===== config.mk =====
export PLATFORM = ihp-sg13g2
export DESIGN_NAME = serial_frame_tx
export DESIGN_NICKNAME = d
export VERILOG_FILES = /design/src/rtl/serial_frame_tx.sv
export SDC_FILE = /design/constraint.sdc
export NUM_CORES = 1
export LEC_CHECK = 0
export ABC_AREA = 1
export BUFFER_PORTS_ARGS = -buffer_cell sg13g2_buf_2
export CAP_MARGIN = 30
export CORE_MARGIN = 25
export CORE_UTILIZATION = 25
export DETAILED_ROUTE_END_ITERATION = 16
export MAX_ROUTING_LAYER = Metal4
export PLACE_DENSITY = 0.5
export SYNTH_ARGS = -nofsm -noshare
export SYNTH_HDL_FRONTEND = slang
export SYNTH_SLANG_ARGS = --single-unit
export TNS_END_PERCENT = 20

===== constraint.sdc =====
create_clock -name clk -period 1.5 [get_ports clk]
set_input_delay 0.225 -clock clk [delete_from_list [all_inputs] [get_ports clk]]
set_output_delay 0.225 -clock clk [all_outputs]
set_load 0.01 [all_outputs]

===== src/rtl/serial_frame_tx.sv =====
// Parallel-in, serial-out frame transmitter feeding a tap-selectable shift register.
// Define SERIAL_LSB_FIRST_EN to send din[0] first; the default build is MSB-first.
module serial_frame_tx #(
  parameter int unsigned WIDTH = 8,
  parameter int unsigned LW    = 3
) (
  input  logic             clk,
  input  logic             rst,
  input  logic [WIDTH-1:0] din,
  input  logic [LW-1:0]    nbits,
  input  logic             din_valid,
  output logic             din_ready,
  input  logic             hold,
  output logic             SO,
  output logic             SO_en,
  output logic             frame_done
);

  typedef enum logic {StIdle, StShift} state_e;

  state_e           state_q;
  logic [WIDTH-1:0] shreg_q;
  logic [LW-1:0]    cnt_q;

  logic             shifting;
  logic             accept;
  logic [LW-1:0]    pad;
  logic [WIDTH-1:0] load_val;
  logic [WIDTH-1:0] shift_val;

  assign shifting   = (state_q == StShift) && !hold;
  assign frame_done = shifting && (cnt_q == '0);
  assign din_ready  = (state_q == StIdle) || frame_done;
  assign SO_en      = shifting;
  assign accept     = din_valid && din_ready;

  // Number of unused bit positions above the frame's top bit.
  assign pad = LW'(WIDTH - 1) - nbits;

`ifdef SERIAL_LSB_FIRST_EN
  assign load_val  = din & ({WIDTH{1'b1}} >> pad);
  assign shift_val = shreg_q >> 1;
  assign SO        = (state_q == StShift) && shreg_q[0];
`else
  assign load_val  = din << pad;
  assign shift_val = shreg_q << 1;
  assign SO        = (state_q == StShift) && shreg_q[WIDTH-1];
`endif

  always_ff @(posedge clk or negedge rst) begin
    if (!rst) begin
      state_q <= StIdle;
      shreg_q <= '0;
      cnt_q   <= '0;
    end else if (accept) begin
      // Covers both an idle accept and a reload on the last bit of a frame.
      state_q <= StShift;
      shreg_q <= load_val;
      cnt_q   <= nbits;
    end else if (shifting) begin
      shreg_q <= shift_val;
      if (cnt_q == '0) begin
        state_q <= StIdle;
      end else begin
        cnt_q <= cnt_q - LW'(1);
      end
    end
  end

endmodule


===== ihp-sg13g2_excerpts/config.mk =====
# Some lines of ihp-sg13g2/config.mk
# A value set with ?= is a default, which the design's own settings replace.
export DONT_USE_CELLS += \
sg13g2_lgcp_1 \
sg13g2_sighold \
sg13g2_slgcp_1 \
sg13g2_dfrbp_2
export CORE_MARGIN ?= 17.5
export PLACE_DENSITY ?= 0.65
export MIN_ROUTING_LAYER    ?= Metal2
export MAX_ROUTING_LAYER    ?= Metal5

===== ihp-sg13g2_excerpts/tech.lef =====
# Some lines of ihp-sg13g2/lef/sg13g2_tech.lef
LAYER Metal1
  TYPE ROUTING ;
  DIRECTION HORIZONTAL ;
  PITCH 0.42 ;
  WIDTH 0.16 ;
END Metal1
LAYER Metal2
  TYPE ROUTING ;
  DIRECTION VERTICAL ;
  PITCH 0.48 ;
  WIDTH 0.20 ;
END Metal2
LAYER Metal3
  TYPE ROUTING ;
  DIRECTION HORIZONTAL ;
  PITCH 0.42 ;
  WIDTH 0.20 ;
END Metal3
LAYER Metal4
  TYPE ROUTING ;
  DIRECTION VERTICAL ;
  PITCH 0.48 ;
  WIDTH 0.20 ;
END Metal4
LAYER Metal5
  TYPE ROUTING ;
  DIRECTION HORIZONTAL ;
  PITCH 0.42 ;
  WIDTH 0.20 ;
END Metal5
# Some lines of ihp-sg13g2/lef/sg13g2_stdcell.lef
SITE CoreSite
  CLASS CORE ;
  SIZE 0.48 BY 3.78 ;
END CoreSite

===== ihp-sg13g2_excerpts/setRC.tcl =====
# Some lines of ihp-sg13g2/setRC.tcl
# kohm/um and pF/um, for estimates until the routed wires are extracted.
set_layer_rc -layer Metal2 -resistance 2.53519E-03 -capacitance 1.69121E-04
set_layer_rc -layer Metal3 -resistance 1.54329E-03 -capacitance 1.82832E-04
set_layer_rc -layer Metal4 -resistance 6.31424E-04 -capacitance 1.66454E-04
set_layer_rc -layer Metal5 -resistance 6.84051E-04 -capacitance 8.57431E-05
set_wire_rc -signal -resistance 2.07259E-03 -capacitance 1.73072E-04
set_wire_rc -clock -resistance 2.48603E-03 -capacitance 1.44812E-04

===== ihp-sg13g2_excerpts/cells.lib =====
/* Parts of the Liberty data used for synthesis and timing (excerpt, values as in the source).
   Cells: for some kinds of gate, the type with the most instances after synthesis of run 1. It also
   covers part of the worst setup path after synthesis of run 1. Delay tables are given for some
   arcs of that path. Of an arc's conditions, only those that set its delay on the path are kept.
   Other cells, attributes and tables are omitted. */
/* ihp-sg13g2/lib/sg13g2_stdcell_typ_1p20V_25C.lib */
library (sg13g2_stdcell_typ_1p20V_25C) {
  delay_model : table_lookup;
  capacitive_load_unit (1,pf);
  leakage_power_unit : "1pW";
  time_unit : "1ns";
  voltage_unit : "1V";
  input_threshold_pct_fall : 50;
  input_threshold_pct_rise : 50;
  nom_temperature : 25;
  nom_voltage : 1.2;
  output_threshold_pct_fall : 50;
  output_threshold_pct_rise : 50;
  slew_lower_threshold_pct_fall : 20;
  slew_lower_threshold_pct_rise : 20;
  slew_upper_threshold_pct_fall : 80;
  slew_upper_threshold_pct_rise : 80;
  operating_conditions (sg13g2_stdcell_typ_1p20V_25C) {
    process : 1;
    temperature : 25;
    voltage : 1.2;
  }
  lu_table_template (TIMING_DELAY_7x7ds1) {
    variable_1 : input_net_transition;
    variable_2 : total_output_net_capacitance;
  }
  cell (sg13g2_a21oi_1) {
    area : 9.072;
    cell_leakage_power : 114.477;
    pin (Y) {
      direction : "output";
      function : "!((A1*A2)+B1)";
    }
    pin (A1) {
      direction : "input";
      capacitance : 0.00301392;
    }
    pin (A2) {
      direction : "input";
      capacitance : 0.00304949;
    }
    pin (B1) {
      direction : "input";
      capacitance : 0.00287829;
    }
  }
  cell (sg13g2_a22oi_1) {
    area : 10.8486;
    pin (Y) {
      direction : "output";
      function : "!((A1*A2)+(B1*B2))";
      timing () {
        related_pin : "B1";
        timing_sense : negative_unate;
        timing_type : combinational;
        when : "(A1 * !A2)";
        cell_fall (TIMING_DELAY_7x7ds1) {
          index_1 ("0.0186, 0.0966, 0.174, 0.3294, 0.6408, 1.263, 2.5074");
          index_2 ("0.001, 0.0234, 0.039, 0.0648, 0.108, 0.18, 0.3");
          values ( \
            "0.0392895, 0.132523, 0.196442, 0.30198, 0.478713, 0.772767, 1.26256", \
            "0.0650739, 0.169775, 0.234439, 0.340291, 0.517098, 0.811561, 1.30114", \
            "0.0807496, 0.201356, 0.269038, 0.376183, 0.553323, 0.847641, 1.33809", \
            "0.101953, 0.253105, 0.329126, 0.443632, 0.624518, 0.919581, 1.40981", \
            "0.129183, 0.333669, 0.427206, 0.559187, 0.756708, 1.06264, 1.55541", \
            "0.164868, 0.452975, 0.575339, 0.742205, 0.976654, 1.3183, 1.8381", \
            "0.213162, 0.613124, 0.787726, 1.0131, 1.31454, 1.73101, 2.32556" \
          );
        }
      }
    }
    pin (A1) {
      direction : "input";
      capacitance : 0.00310361;
    }
    pin (A2) {
      direction : "input";
      capacitance : 0.00309569;
    }
    pin (B1) {
      direction : "input";
      capacitance : 0.00303787;
    }
    pin (B2) {
      direction : "input";
      capacitance : 0.00301539;
    }
  }
  cell (sg13g2_dfrbpq_1) {
    area : 48.9888;
    cell_leakage_power : 510.516;
    pin (Q) {
      direction : "output";
      function : "IQ";
    }
    pin (CLK) {
      direction : "input";
      capacitance : 0.00276968;
    }
    pin (D) {
      direction : "input";
      capacitance : 0.00141962;
    }
    pin (RESET_B) {
      direction : "input";
      capacitance : 0.00508666;
    }
    ff (IQ,IQN) {
      clear : "RESET_B'";
      clocked_on : "CLK";
      next_state : "D";
    }
  }
  cell (sg13g2_inv_1) {
    area : 5.4432;
    cell_leakage_power : 63.0032;
    pin (Y) {
      direction : "output";
      function : "!(A)";
    }
    pin (A) {
      direction : "input";
      capacitance : 0.00286745;
    }
  }
  cell (sg13g2_inv_2) {
    area : 7.2576;
    pin (Y) {
      direction : "output";
      function : "!(A)";
      timing () {
        related_pin : "A";
        timing_sense : negative_unate;
        timing_type : combinational;
        cell_fall (TIMING_DELAY_7x7ds1) {
          index_1 ("0.0186, 0.0966, 0.174, 0.3294, 0.6408, 1.263, 2.5074");
          index_2 ("0.001, 0.0468, 0.078, 0.1296, 0.216, 0.36, 0.6");
          values ( \
            "0.0173028, 0.0716669, 0.106156, 0.163123, 0.258475, 0.417396, 0.68226", \
            "0.0342181, 0.117249, 0.15504, 0.213225, 0.308645, 0.46743, 0.732307", \
            "0.0429622, 0.15119, 0.195612, 0.259395, 0.357625, 0.516723, 0.781222", \
            "0.0539328, 0.201876, 0.259013, 0.336465, 0.4471, 0.613105, 0.878538", \
            "0.0687964, 0.27678, 0.354385, 0.456963, 0.594909, 0.787725, 1.07158", \
            "0.0883517, 0.380479, 0.491683, 0.632519, 0.819937, 1.06572, 1.40555", \
            "0.113438, 0.515765, 0.676644, 0.88139, 1.14059, 1.48104, 1.92428" \
          );
        }
      }
    }
    pin (A) {
      direction : "input";
      capacitance : 0.00567488;
    }
  }
  cell (sg13g2_nand2_1) {
    area : 7.2576;
    cell_leakage_power : 81.2456;
    pin (Y) {
      direction : "output";
      function : "!(A*B)";
    }
    pin (A) {
      direction : "input";
      capacitance : 0.00288593;
    }
    pin (B) {
      direction : "input";
      capacitance : 0.00297812;
    }
  }
  cell (sg13g2_nor2_1) {
    area : 7.2576;
    cell_leakage_power : 82.9235;
    pin (Y) {
      direction : "output";
      function : "!(A+B)";
    }
    pin (A) {
      direction : "input";
      capacitance : 0.00304068;
    }
    pin (B) {
      direction : "input";
      capacitance : 0.00291906;
    }
  }
}

; ---- Word-level counts from Yosys, hierarchy flattened
; Cells that the tools add are included.
[word_totals]
reg_bits = 12
latch_bits = 0
ram_bits = 0
rom_bits = 0
in_bits = 15
output_inout_bits = 4
word_cells = 27
memories = 0
[classes]
add_sub_neg = 2
n_mul = 0
div = 0
magnitude_cmp = 0
eq_ne = 1
shift = 1
n_mux = 8
n_bitwise = 1
n_reduce_logical = 11
[op_table]
columns = op, count
row1 = 2-to-1 mux 8 bit, 2
row2 = 2-to-1 mux 3 bit, 3
row3 = << shifter 8 x 3 -> 8 bit, 1
row4 = logical AND 1 bit, 4
row5 = AND reduction 2 bit, 2
row6 = nonzero test 2 bit, 2
row7 = zero test 3 bit, 1
row8 = 2-to-1 mux 1 bit, 3
row9 = "subtractor 3 x 1 -> 3 bit, second input constant", 1
row10 = "subtractor 3 bit, first input constant", 1
row11 = "!= test 2 bit, second input constant", 1
row12 = zero test 1 bit, 1
row13 = logical OR 1 bit, 1
row14 = NOT 1 bit, 1

; ---- Depth between registers and ports, before layout
; Gate-level depths: netlist of run 1.
[depth]
ltp_word = 7
mapped_depth = 9
ltp_nobuf = 9

; ---- Least setup slack after synthesis of run 1
; OpenSTA, ideal clock, no wires.
[synth_timing]
kind = register to register
start = register state_q
end = register shreg_q[4]
setup_time_ns = 0.127
t_arrival_ns = 0.807
t_required_ns = 1.373
setup_slack_ns = 0.565
stages_incl_launch_ff = 8
path_buffers = 0
synth_period_minus_slack_ns = 0.935
cell_sequence = dfrbpq_1 inv_2 nor2_2 nand2_2 nand2_2 nand2_2 nor2_1 a22oi_1
[synth_between]
elab_chain_len = 5
word_cells_on_any_way = 7
cone_classes = mux (1) / bitwise (1) / reduce/logical (5)
[synth_rtl]
columns = element, line_no
row1 = from (decl), 21  ; state_e state_q;
row2 = from (signal assigned), 52  ; state_q <= StIdle;
row3 = from (signal assigned), 57  ; state_q <= StShift;
row4 = from (signal assigned), 63  ; state_q <= StIdle;
row5 = logical AND 1 bit (*), 31  ; assign shifting = (state_q == StShift) && !hold;
row6 = via SO_en, 15  ; output logic SO_en,
row7 = logical AND 1 bit (*), 32  ; assign frame_done = shifting && (cnt_q == '0);
row8 = logical OR 1 bit (*), 33  ; assign din_ready = (state_q == StIdle) || frame_done;
row9 = via din_ready, 12  ; output logic din_ready,
row10 = logical AND 1 bit (*), 35  ; assign accept = din_valid && din_ready;
row11 = 2-to-1 mux 8 bit or nonzero test 2 bit (tied branches), --
row12 = to (signal assigned), 58  ; shreg_q <= load_val;
row13 = to (signal assigned), 61  ; shreg_q <= shift_val;
row14 = to (decl), 22  ; logic [WIDTH-1:0] shreg_q;
; The timed path passes the listed nets; every way through them passes the cells marked *.
; A chain may end at the register's enable or synchronous reset.

; ---- Worst setup path in the final report of run 1
[layout_timing]
start = register state_q
end = output din_ready
[layout_between]
elab_chain_len = 3
word_cells_on_any_way = 4
cone_classes = bitwise (1) / reduce/logical (3)
[layout_rtl]
columns = element, line_no
row1 = logical AND 1 bit, 31
row2 = logical AND 1 bit, 32
row3 = logical OR 1 bit (*), 33
row4 = to (decl), 12
; Every way passes the cells marked *; elsewhere a longest branch is shown, timed or not.

; ---- Cells and area after synthesis of run 1, for the excerpt's cell types
[synth_cells_by_type]
columns = cell, count, area_um2
row1 = nand2_1, 34, 246.8
row2 = dfrbpq_1, 12, 587.9
row3 = nor2_1, 12, 87.1
row4 = inv_1, 11, 59.9
row5 = a21oi_1, 9, 81.6
row6 = inv_2, 2, 14.5
row7 = a22oi_1, 1, 10.8
row8 = other types (13), 44, 419.1
row9 = total, 125, 1507.7

; ---- Worst setup path after synthesis of run 1, arc by arc
; OpenSTA, ideal clock, no wires.
[synth_path_start]
kind = register to register
launch_clock_arrival_ns = 0.0000
[synth_path_arcs]
columns = cell, arc, edges, in_slew_ns, load_pF, arc_delay_ns, out_arrival_ns
row1 = dfrbpq_1, CLK to Q, rise to rise, 0.0000, 0.0208, 0.2050, 0.2050
row2 = inv_2, A to Y, rise to fall, 0.0933, 0.0085, 0.0469, 0.2519
row3 = nor2_2, B to Y, fall to rise, 0.0320, 0.0369, 0.1447, 0.3965
row4 = nand2_2, B to Y, rise to fall, 0.1679, 0.0142, 0.1070, 0.5035
row5 = nand2_2, A to Y, fall to rise, 0.0728, 0.0186, 0.0652, 0.5687
row6 = nand2_2, A to Y, rise to fall, 0.0591, 0.0303, 0.1098, 0.6785
row7 = nor2_1, B to Y, fall to rise, 0.1038, 0.0032, 0.0737, 0.7522
row8 = a22oi_1, B1 to Y, rise to fall, 0.0612, 0.0014, 0.0553, 0.8075
[synth_path_end]
t_arrival_ns = 0.8075
t_required_ns = 1.3728
setup_slack_ns = 0.5652

==> flow_summary.ini, run 1 <==
[worst_setup_path]
arrival_ns = 0.86
worstPathCellList = inv_2 -> nor2_2 -> nand2_2 -> nand2_2 -> buf_2
worstPathRequired_ns = 1.27
path_delay_family = simple AND/OR/NAND/NOR gates
cp_common_cell = nand2_2
cp-start-kind = register
critPathMaxStageDelay_ns = 0.23
r2r_slack_ns = 0.43
crit_buf_inv = 2
critPathCaptureType = output pin
critPathSlowestCell = dfrbpq_1
critPathKind = register to output pin
critPathMaxFanout = 8

[grt]
grt_pass1_vias = 889
grt_pass1_wl_um = 5030
grt_max_degree = 9
antenna_found_initial = 0
grt-ovfl-total = 0
grt_use_total_pct = 3.82

[worst_hold_path]
hp-class = input port to register

[finish]
final_nets = 165
finish.utilization_pct = 29.8
n_fill_cell = 425
drive_above_1_share_pct = 19.6
n_antenna_cell = 0
syn_to_final_growth_pct = 14.6

[timing]
rsz0062_at_grt = no
drv_fanout = 0
finalSetupViolations = 0
hold_ws_ns = 0.274
fmax_mhz = 918
tightest_slew_ns = 0.242
tns_ns = 0
max_slew_margin_pct = 90.4
final.min_clock_period_ns = 1.09
report.final.slew_viol_count = 0
min_period_over_period_pct = 72.6
fin_worst_skew_ns = 0.000834
hold_viol_final = 0

[synth]
syn-cell-area_um2 = 1510
yosysUniqueCellTypes = 20
ys_seq_area_share_pct = 39.0
syn-num-nets = 140
synth_warnings = 1
synth_cells = 125
synth-seq-cells = 12
syn-mean-instance-area_um2 = 12.1

[floorplanning]
start_util_pct = 26.0
nWellTaps = 0
die_h_um = 128
die_w_um = 128
dieArea_um2 = 16300
io_pins = 19
num_rows = 20
core_um2 = 5810

[pwr]
leakage_nw = 256
total_power_mw = 1.14
power.density_nw_per_um2 = 661
irDropWorstVdd_v = 0.00495

[clock_network]
clk_pin_slew_ns = 0.04
clk_latency_ns = 0.17
clockRootBuffer = buf_4
cts_buffers = 3
cts_setup_buffers = 0
clock_path_buffers = 2
htreeDepth = 1
clkSinkCount = 12
ctsResizeCount = 0
tritoncts = done
holdBufCountCts = 0

[status]
outcome = finished clean

[routing]
vias = 835
drc = 0
drtPass1Iterations = 4
vias_per_cell = 5.64
ant_nets = 0
drtIter0Drc = 61
finalWirelength_um = 3030
wl_per_cell_um = 20.5

[place]
gp_congestion = 0.622
hpwl_um = 2630
io_buffers = 18

[flow_run]
max-cap-violations = 0
-- report_power, final --
| group | internal [mW] | switching [mW] |
|---|---|---|
| combinational | 0.147 | 0.186 |
| sequential | 0.620 | 0.0501 |
| clock | 0.0736 | 0.0655 |
-- worst register-to-register path: stages (launching register included) --
cell and delay, ns:
dfrbpq_1 0.23, inv_2 0.05, nor2_2 0.14, nand2_2 0.12, nand2_2 0.06, nand2_2 0.06
buf_1 0.14, o21ai_1 0.07, a21oi_1 0.08
-- layer usage --
metal / vias to the layer above / wire (um) / track usage, %
Metal4: 0 / 5 / 0
Metal1: 460 / - / -
Metal2: 373 / 1410 / 6.11
Metal3: 2 / 1610 / 4.98
Metal5: - / 0 / -
-- final cells by class --
type | count | area (um^2) | area share [%]
Multi-Input combinational cell | 97 | 822 | 47.6
Timing Repair Buffer | 23 | 200 | 11.6
Clock buffer | 3 | 43.5 | 2.52
Sequential cell | 12 | 588 | 34.0
Inverter | 13 | 74.4 | 4.31
-- per-stage QoR --
step                      cells  worst slack (ns)  instance area (um^2)
final                       148             0.411                  1730
after global routing        148             0.306                  1730
after CTS                   148             0.396                  1730
after detailed placement    145             0.417                  1680
after global placement      145             0.442                  1680
after floorplan             125             0.565                  1510
-- state kept, by name (all words and copies together) (netlist names) --
register / count
state_q: 1
shreg_q: 8
cnt_q: 3
-- final timing paths --
| path | start | endpoint | depth (start not counted) |
|---|---|---|---|
| setup / recovery | state_q$_DFFE_PN0P_ | din_ready | 5 |
| hold / removal | din_valid | state_q$_DFFE_PN0P_ | 3 |
| hold reg to reg | shreg_q[0]$_DFFE_PN0P_ | shreg_q[0]$_DFFE_PN0P_ | 2 |
| max in group asynchronous | rst | shreg_q[4]$_DFFE_PN0P_ | 2 |
| setup reg to reg | state_q$_DFFE_PN0P_ | shreg_q[6]$_DFFE_PN0P_ | 8 |
| min in group asynchronous | rst | cnt_q[2]$_DFFE_PN0P_ | 1 |
-- kinds of logic (layout without fill, tap and decap cells) --
family | Yosys count | in the layout | synth area share (%)
buffers and inverters | 16 | 39 | 6.50
AO/OA/AOI/OAI | 20 | 20 | 12.8
flip-flops | 12 | 12 | 39.0
XOR/XNOR | 1 | 1 | 0.963
AND/OR/NAND/NOR | 76 | 76 | 40.8
-- cells in the final DEF, fill, tap and decap left out --
master	netlist	layout
xnor2_1	1	1
nor2_1	12	12
nor3_1	1	1
and2_1	1	1
a21oi_2	1	1
nor2b_1	2	2
nand2_2	4	4
dfrbpq_1	12	12
buf_1	2	5
a21oi_1	9	9
inv_2	2	2
nand2b_1	5	5
buf_2	1	18
buf_4	0	3
o21ai_1	8	8
nand3_1	16	16
a22oi_1	1	1
nand2_1	34	34
a21o_1	1	1
inv_1	11	11
nor2_2	1	1
-- cell usage after synthesis --
library cell  number  area (um^2)
nor3_1             1         9.07
nor2_1            12         87.1
nor2_2             1         10.9
buf_2              1         9.07
a21oi_1            9         81.6
nand3_1           16          145
buf_1              2         14.5
and2_1             1         9.07
nand2_2            4         43.5
inv_2              2         14.5
inv_1             11         59.9
nor2b_1            2         18.1
nand2_1           34          247
a21o_1             1         12.7
o21ai_1            8         72.6
dfrbpq_1          12          588
a22oi_1            1         10.8
nand2b_1           5         45.4
xnor2_1            1         14.5
a21oi_2            1         14.5
(Power assumes the default switching activity.)
==> inputs of run 2 (changes only) <==
- PLACE_DENSITY: 0.5 -> 0.52
- clock period: 1.5 -> 1 ns (I/O delays scaled with it)
==> run 2 against run 1 <==
Global-route usage increased by 0.097 points. Cell count increased by 6.8%. Hold slack got worse by 0.089 ns. Routed wire length increased by 6.1%. Critical path type is now register to register. Sequential cell count unchanged. Utilization increased by 1.8 points. Clock skew about the same. Total power increased by 56%.
==> flow_summary.ini, run 2 (same netlist as run 1, synthesis figures left out) <==
[status]
outcome = finished clean

[place]
gp_congestion = 0.629
io_buffers = 18
hpwl_um = 2720
place_ws_ns = 0.0114

[pwr]
p_int_mw = 1.31
p_switching_mw = 0.470
irDropWorstVdd_v = 0.00221
swShare_pct = 26.5
power.density_nw_per_um2 = 970
combPwrFrac_pct = 31.3
pwr-share-seq_pct = 57.1
clkPwrFrac_pct = 11.5
leakage_nw = 249

[worst_setup_path]
cp-start-kind = register
critPathKind = register to register
critPathSlowestCell = dfrbpq_2
worstPathRequired_ns = 1.05
cp_common_cell = inv_2
critPathMaxFanout = 6
path_delay_family = simple AND/OR/NAND/NOR gates
crit_buf_inv = 3
critPathMaxStageDelay_ns = 0.19
worstPathCellList = inv_2 -> nor2_2 -> buf_2 -> inv_2 -> nor2_1 -> nand2b_1 -> xnor2_1 -> a21oi_1
critPathCaptureType = register
arrival_ns = 0.98

[floorplanning]
dieArea_um2 = 16300
io_pins = 19
start_util_pct = 26.0
core_um2 = 5810
die_h_um = 128
die_w_um = 128
nWellTaps = 0
num_rows = 20

[grt]
grt_util_metal2_pct = 6.60
top_usage_layer = Metal2
grt-ovfl-total = 0
grt_use_metal3_pct = 4.85
grt_use_total_pct = 3.91
grt_max_degree = 9
grt_pass1_wl_um = 5210
antenna_found_initial = 0
grt_pass1_vias = 914
use_metal4_pct = 0

[clock_network]
clock_path_buffers = 2
holdBufCountCts = 0
clk_latency_ns = 0.17
tritoncts = done
clockRootBuffer = buf_4
clkSinkCount = 12
htreeDepth = 1
cts_buffers = 3
clk_pin_slew_ns = 0.04

[timing]
hold_ws_ns = 0.185
fmax_mhz = 1070
min_period_over_period_pct = 93.3
rsz0062_at_grt = yes
tightest_slew_ns = 0.168
fin_ws_ns = 0.0667
hold_viol_final = 0
report.final.slew_viol_count = 0
drv_fanout = 0
final.min_clock_period_ns = 0.933
finalSetupViolations = 0
max_slew_margin_pct = 93.3
fin_worst_skew_ns = 0.000512

[routing]
wl_per_cell_um = 20.4
drtPass1Iterations = 4
vias = 845
drtIter0Drc = 44
vias_per_cell = 5.35
ant_nets = 0
drc = 0
finalWirelength_um = 3220

[finish]
syn_to_final_growth_pct = 21.5
mostFrequentLayoutCell = nand2_1
n_antenna_cell = 0
top_regs = shreg_q x8, cnt_q x3, state_q x1
largest_register = shreg_q
mostFrequentLayoutCells = 34 x nand2_1, 20 x buf_2, 16 x nand3_1, 12 x nor2_1, 12 x buf_1
largest_register_ffs = 8
final_nets = 175
n_fill_cell = 426
finish.utilization_pct = 31.6
drive_above_1_share_pct = 22.8

[worst_hold_path]
hp-class = input port to register

[flow_run]
max-cap-violations = 0
[run 2: cell types whose count changed in the layout (fill, tap and decap cells not counted), sizes merged]
cell	previous run	this run
buf	26	36
[run 2: worst register-to-register path, delay by kind of cell, from the launching register on]
kind,cells,stage delay (ns)
AOI/OAI and AO/OA,1,0.08
buffers and inverters,3,0.19
and+or+nand+nor,3,0.23
xor gates and xnor gates,1,0.11
DFF,1,0.19
[run 2: final cells by class]
cell class / instances / area, um^2 / area share, %
repair buffers: 33 / 292 / 15.9
clock buffers: 3 / 43.5 / 2.38
flip-flops and latches: 12 / 593 / 32.4
multi-input cells: 97 / 829 / 45.2
inverters: 13 / 74.4 / 4.06
[run 2: per-layer routing]
metal,share of wire [%],wire length [um]
Metal5,0,0
Metal3,50,1620
Metal4,0.93,30
Metal2,49,1560
[run 2: path summary, 6_finish.rpt]
check	cells past startpoint	slack, ns	start	to
max in group asynchronous	2	0.60	rst	shreg_q[6]$_DFFE_PN0P_
worst min register to register	2	0.30	shreg_q[0]$_DFFE_PN0P_	shreg_q[0]$_DFFE_PN0P_
worst max-delay path	8	0.07	state_q$_DFFE_PN0P_	cnt_q[1]$_DFFE_PN0P_
worst min-delay path	3	0.18	din_valid	state_q$_DFFE_PN0P_
worst max register to register	8	0.07	state_q$_DFFE_PN0P_	cnt_q[1]$_DFFE_PN0P_
min in group asynchronous	1	0.21	rst	state_q$_DFFE_PN0P_
[run 2: what timing repair did]
item,in CTS,in global routing
resized for setup,1,3
pin swaps,1,5
endpoints found under the setup margin,1,11
setup buffers,0,6
[run 2: power groups by stage]
| stage | clock network (mW) | registers (mW) | logic (mW) |
|---|---|---|---|
| after global routing | 0.229 | 1.04 | 0.632 |
| final | 0.205 | 1.02 | 0.557 |
| after global placement | 0 | 1.01 | 0.533 |
| after floorplan | 0 | 0.992 | 0.356 |
| after CTS | 0.212 | 1.01 | 0.542 |
| after detailed placement | 0 | 1.02 | 0.534 |
[run 2: per-stage QoR]
stage                     area, um^2  power (mW)  std cells  TNS (ns)
after floorplan                 1510        1.35        125         0
after global placement          1730        1.54        149         0
after detailed placement        1730        1.55        149         0
after CTS                       1780        1.77        152         0
after global routing            1830        1.90        158   -0.0457
final                           1830        1.78        158         0
==> inputs of run 3 (changes only) <==
==> constraint.sdc (replaced) <==
create_clock -name clk -period 1 [get_ports clk]
set_input_delay 0.15 -clock clk [delete_from_list [all_inputs] [get_ports clk]]
set_output_delay 0.15 -clock clk [all_outputs]
set_load 0.1 [all_outputs]
==> run 3 against run 2 <==
Sequential power hardly changed. Non-clock buffer count is 2 higher. Utilization is 0.91 points higher. Via count is 2.0% higher. Sequential cell count stayed put. Largest cell class unchanged. Highest routed layer unchanged.
==> flow_summary.ini, run 3 (same netlist as run 1, synthesis figures left out) <==
[status]
outcome = finished clean

[floorplanning]
num_rows = 20
io_pins = 19
start_util_pct = 26.0
dieArea_um2 = 16300
die_w_um = 128
core_um2 = 5810
nWellTaps = 0
die_h_um = 128

[timing]
fin_worst_skew_ns = 0.00396
final.min_clock_period_ns = 0.929
fmax_mhz = 1080
min_period_over_period_pct = 92.9
drv_fanout = 0
rsz0062_at_grt = yes
report.final.slew_viol_count = 0
tightest_slew_ns = 0.215
hold_ws_ns = 0.193
max_slew_margin_pct = 91.4
finalSetupViolations = 0
hold_viol_final = 0

[grt]
grt_pass1_wl_um = 5360
grt_max_degree = 9
grt_use_total_pct = 4.07
antenna_found_initial = 0
grt_pass1_vias = 922
grt-ovfl-total = 0

[worst_setup_path]
critPathMaxFanout = 6
critPathCaptureType = register
cp-start-kind = register
arrival_ns = 0.98
critPathKind = register to register
critPathLaunch = state_q$_DFFE_PN0P_
regToRegStartpoint = state_q$_DFFE_PN0P_
worstPathRequired_ns = 1.05

[finish]
regArea_um2 = 593
drive_above_1_share_pct = 21.7
syn_to_final_growth_pct = 25.0
largest_register = shreg_q
finish.utilization_pct = 32.5
fin_area_um2 = 1890
top_regs = shreg_q x8, cnt_q x3, state_q x1
final_nets = 177
mostFrequentLayoutCell = nand2_1
n_fill_cell = 419
n_antenna_cell = 0
multi_input_area_um2 = 835
mostFrequentLayoutCells = 34 x nand2_1, 17 x buf_1, 16 x nand3_1, 16 x buf_2, 12 x nor2_1
largest_register_ffs = 8

[pwr]
total_power_mw = 2.07
leakage_nw = 247
p_int_mw = 1.37
clkPwrFrac_pct = 10.7
p_switching_mw = 0.698
power.density_nw_per_um2 = 1100
swShare_pct = 33.7
irDropWorstVdd_v = 0.00501
combPwrFrac_pct = 40.0
pwr-share-seq_pct = 49.4

[routing]
ant_nets = 0
vias = 862
vias_per_cell = 5.35
drc = 0
top_layer = Metal4
wl_per_cell_um = 20.6
wl_metal4_um = 47
wl_metal2_um = 1630
drtIter0Drc = 56
finalWirelength_um = 3320
drtPass1Iterations = 4
wl_metal3_um = 1640

[clock_network]
holdBufCountCts = 0
tritoncts = done
clk_latency_ns = 0.17
clock_path_buffers = 2
htreeDepth = 1
clkSinkCount = 12
cts_buffers = 3
clk_pin_slew_ns = 0.05
clockRootBuffer = buf_4

[worst_hold_path]
holdCritStartpoint = din[0]
hp-class = input port to register

[place]
gp_congestion = 0.622
hpwl_um = 2710
io_buffers = 18
post_dp_cell_area_um2 = 1740

[flow_run]
max-cap-violations = 0
## run 3: cell types whose count changed in the layout (fill, tap and decap cells not counted), sizes merged
cell / previous run / this run
buf: 36 / 39
## run 3: worst paths after layout
| kind | to | slack (ns) | cells past startpoint |
|---|---|---|---|
| setup / recovery | cnt_q[1]$_DFFE_PN0P_ | 0.07 | 8 |
| hold / removal | shreg_q[0]$_DFFE_PN0P_ | 0.19 | 3 |
| setup reg to reg | cnt_q[1]$_DFFE_PN0P_ | 0.07 | 8 |
| hold reg to reg | shreg_q[0]$_DFFE_PN0P_ | 0.31 | 2 |
| max in group asynchronous | cnt_q[0]$_DFFE_PN0P_ | 0.56 | 2 |
| min in group asynchronous | cnt_q[2]$_DFFE_PN0P_ | 0.23 | 1 |
## run 3: timing repair
| item | in CTS | in global routing |
|---|---|---|
| setup endpoints to repair | 6 | 14 |
| setup buffers | 0 | 7 |
| gates resized for setup | 5 | 3 |
| pin swaps | 0 | 5 |
## run 3: power groups by stage
stage          registers, mW  logic, mW  clock network, mW
5_1_grt                 1.04      0.908              0.248
3_5_place_dp            1.02      0.763                  0
3_3_place_gp            1.02      0.760                  0
6_report                1.02      0.827              0.221
2_1_floorplan          0.994      0.557                  0
4_1_cts                 1.02      0.801              0.226
## run 3: area by class of cell
type / instances / share of cell area, %
flip-flops and latches: 12 / 31.5
inverters: 13 / 3.95
multi-input cells: 97 / 44.3
clock buffers: 4 / 2.69
repair buffers: 35 / 17.6
## run 3: critical path: stages (launching register included)
cell and delay, ns:
dfrbpq_2 0.21, inv_2 0.04, nor2_2 0.07, buf_1 0.10
inv_2 0.06, nor2_1 0.06, nand2b_1 0.09, xnor2_1 0.11
a21oi_1 0.08
## run 3: per-stage QoR
stage | TNS [ns] | setup slack, ns | instances
after floorplan | -4.87 | -0.458 | 125
after detailed placement | -0.00628 | -0.00628 | 150
after CTS | -0.00326 | -0.00326 | 154
after global routing | -0.0446 | -0.0186 | 161
after global placement | 0 | 0.0277 | 150
final | 0 | 0.0711 | 161
## run 3: routing by layer
| metal | vias up | track usage [%] |
|---|---|---|
| Metal5 | - | - |
| Metal4 | 0 | 0 |
| Metal3 | 4 | 5.18 |
| Metal2 | 374 | 6.69 |
| Metal1 | 484 | - |
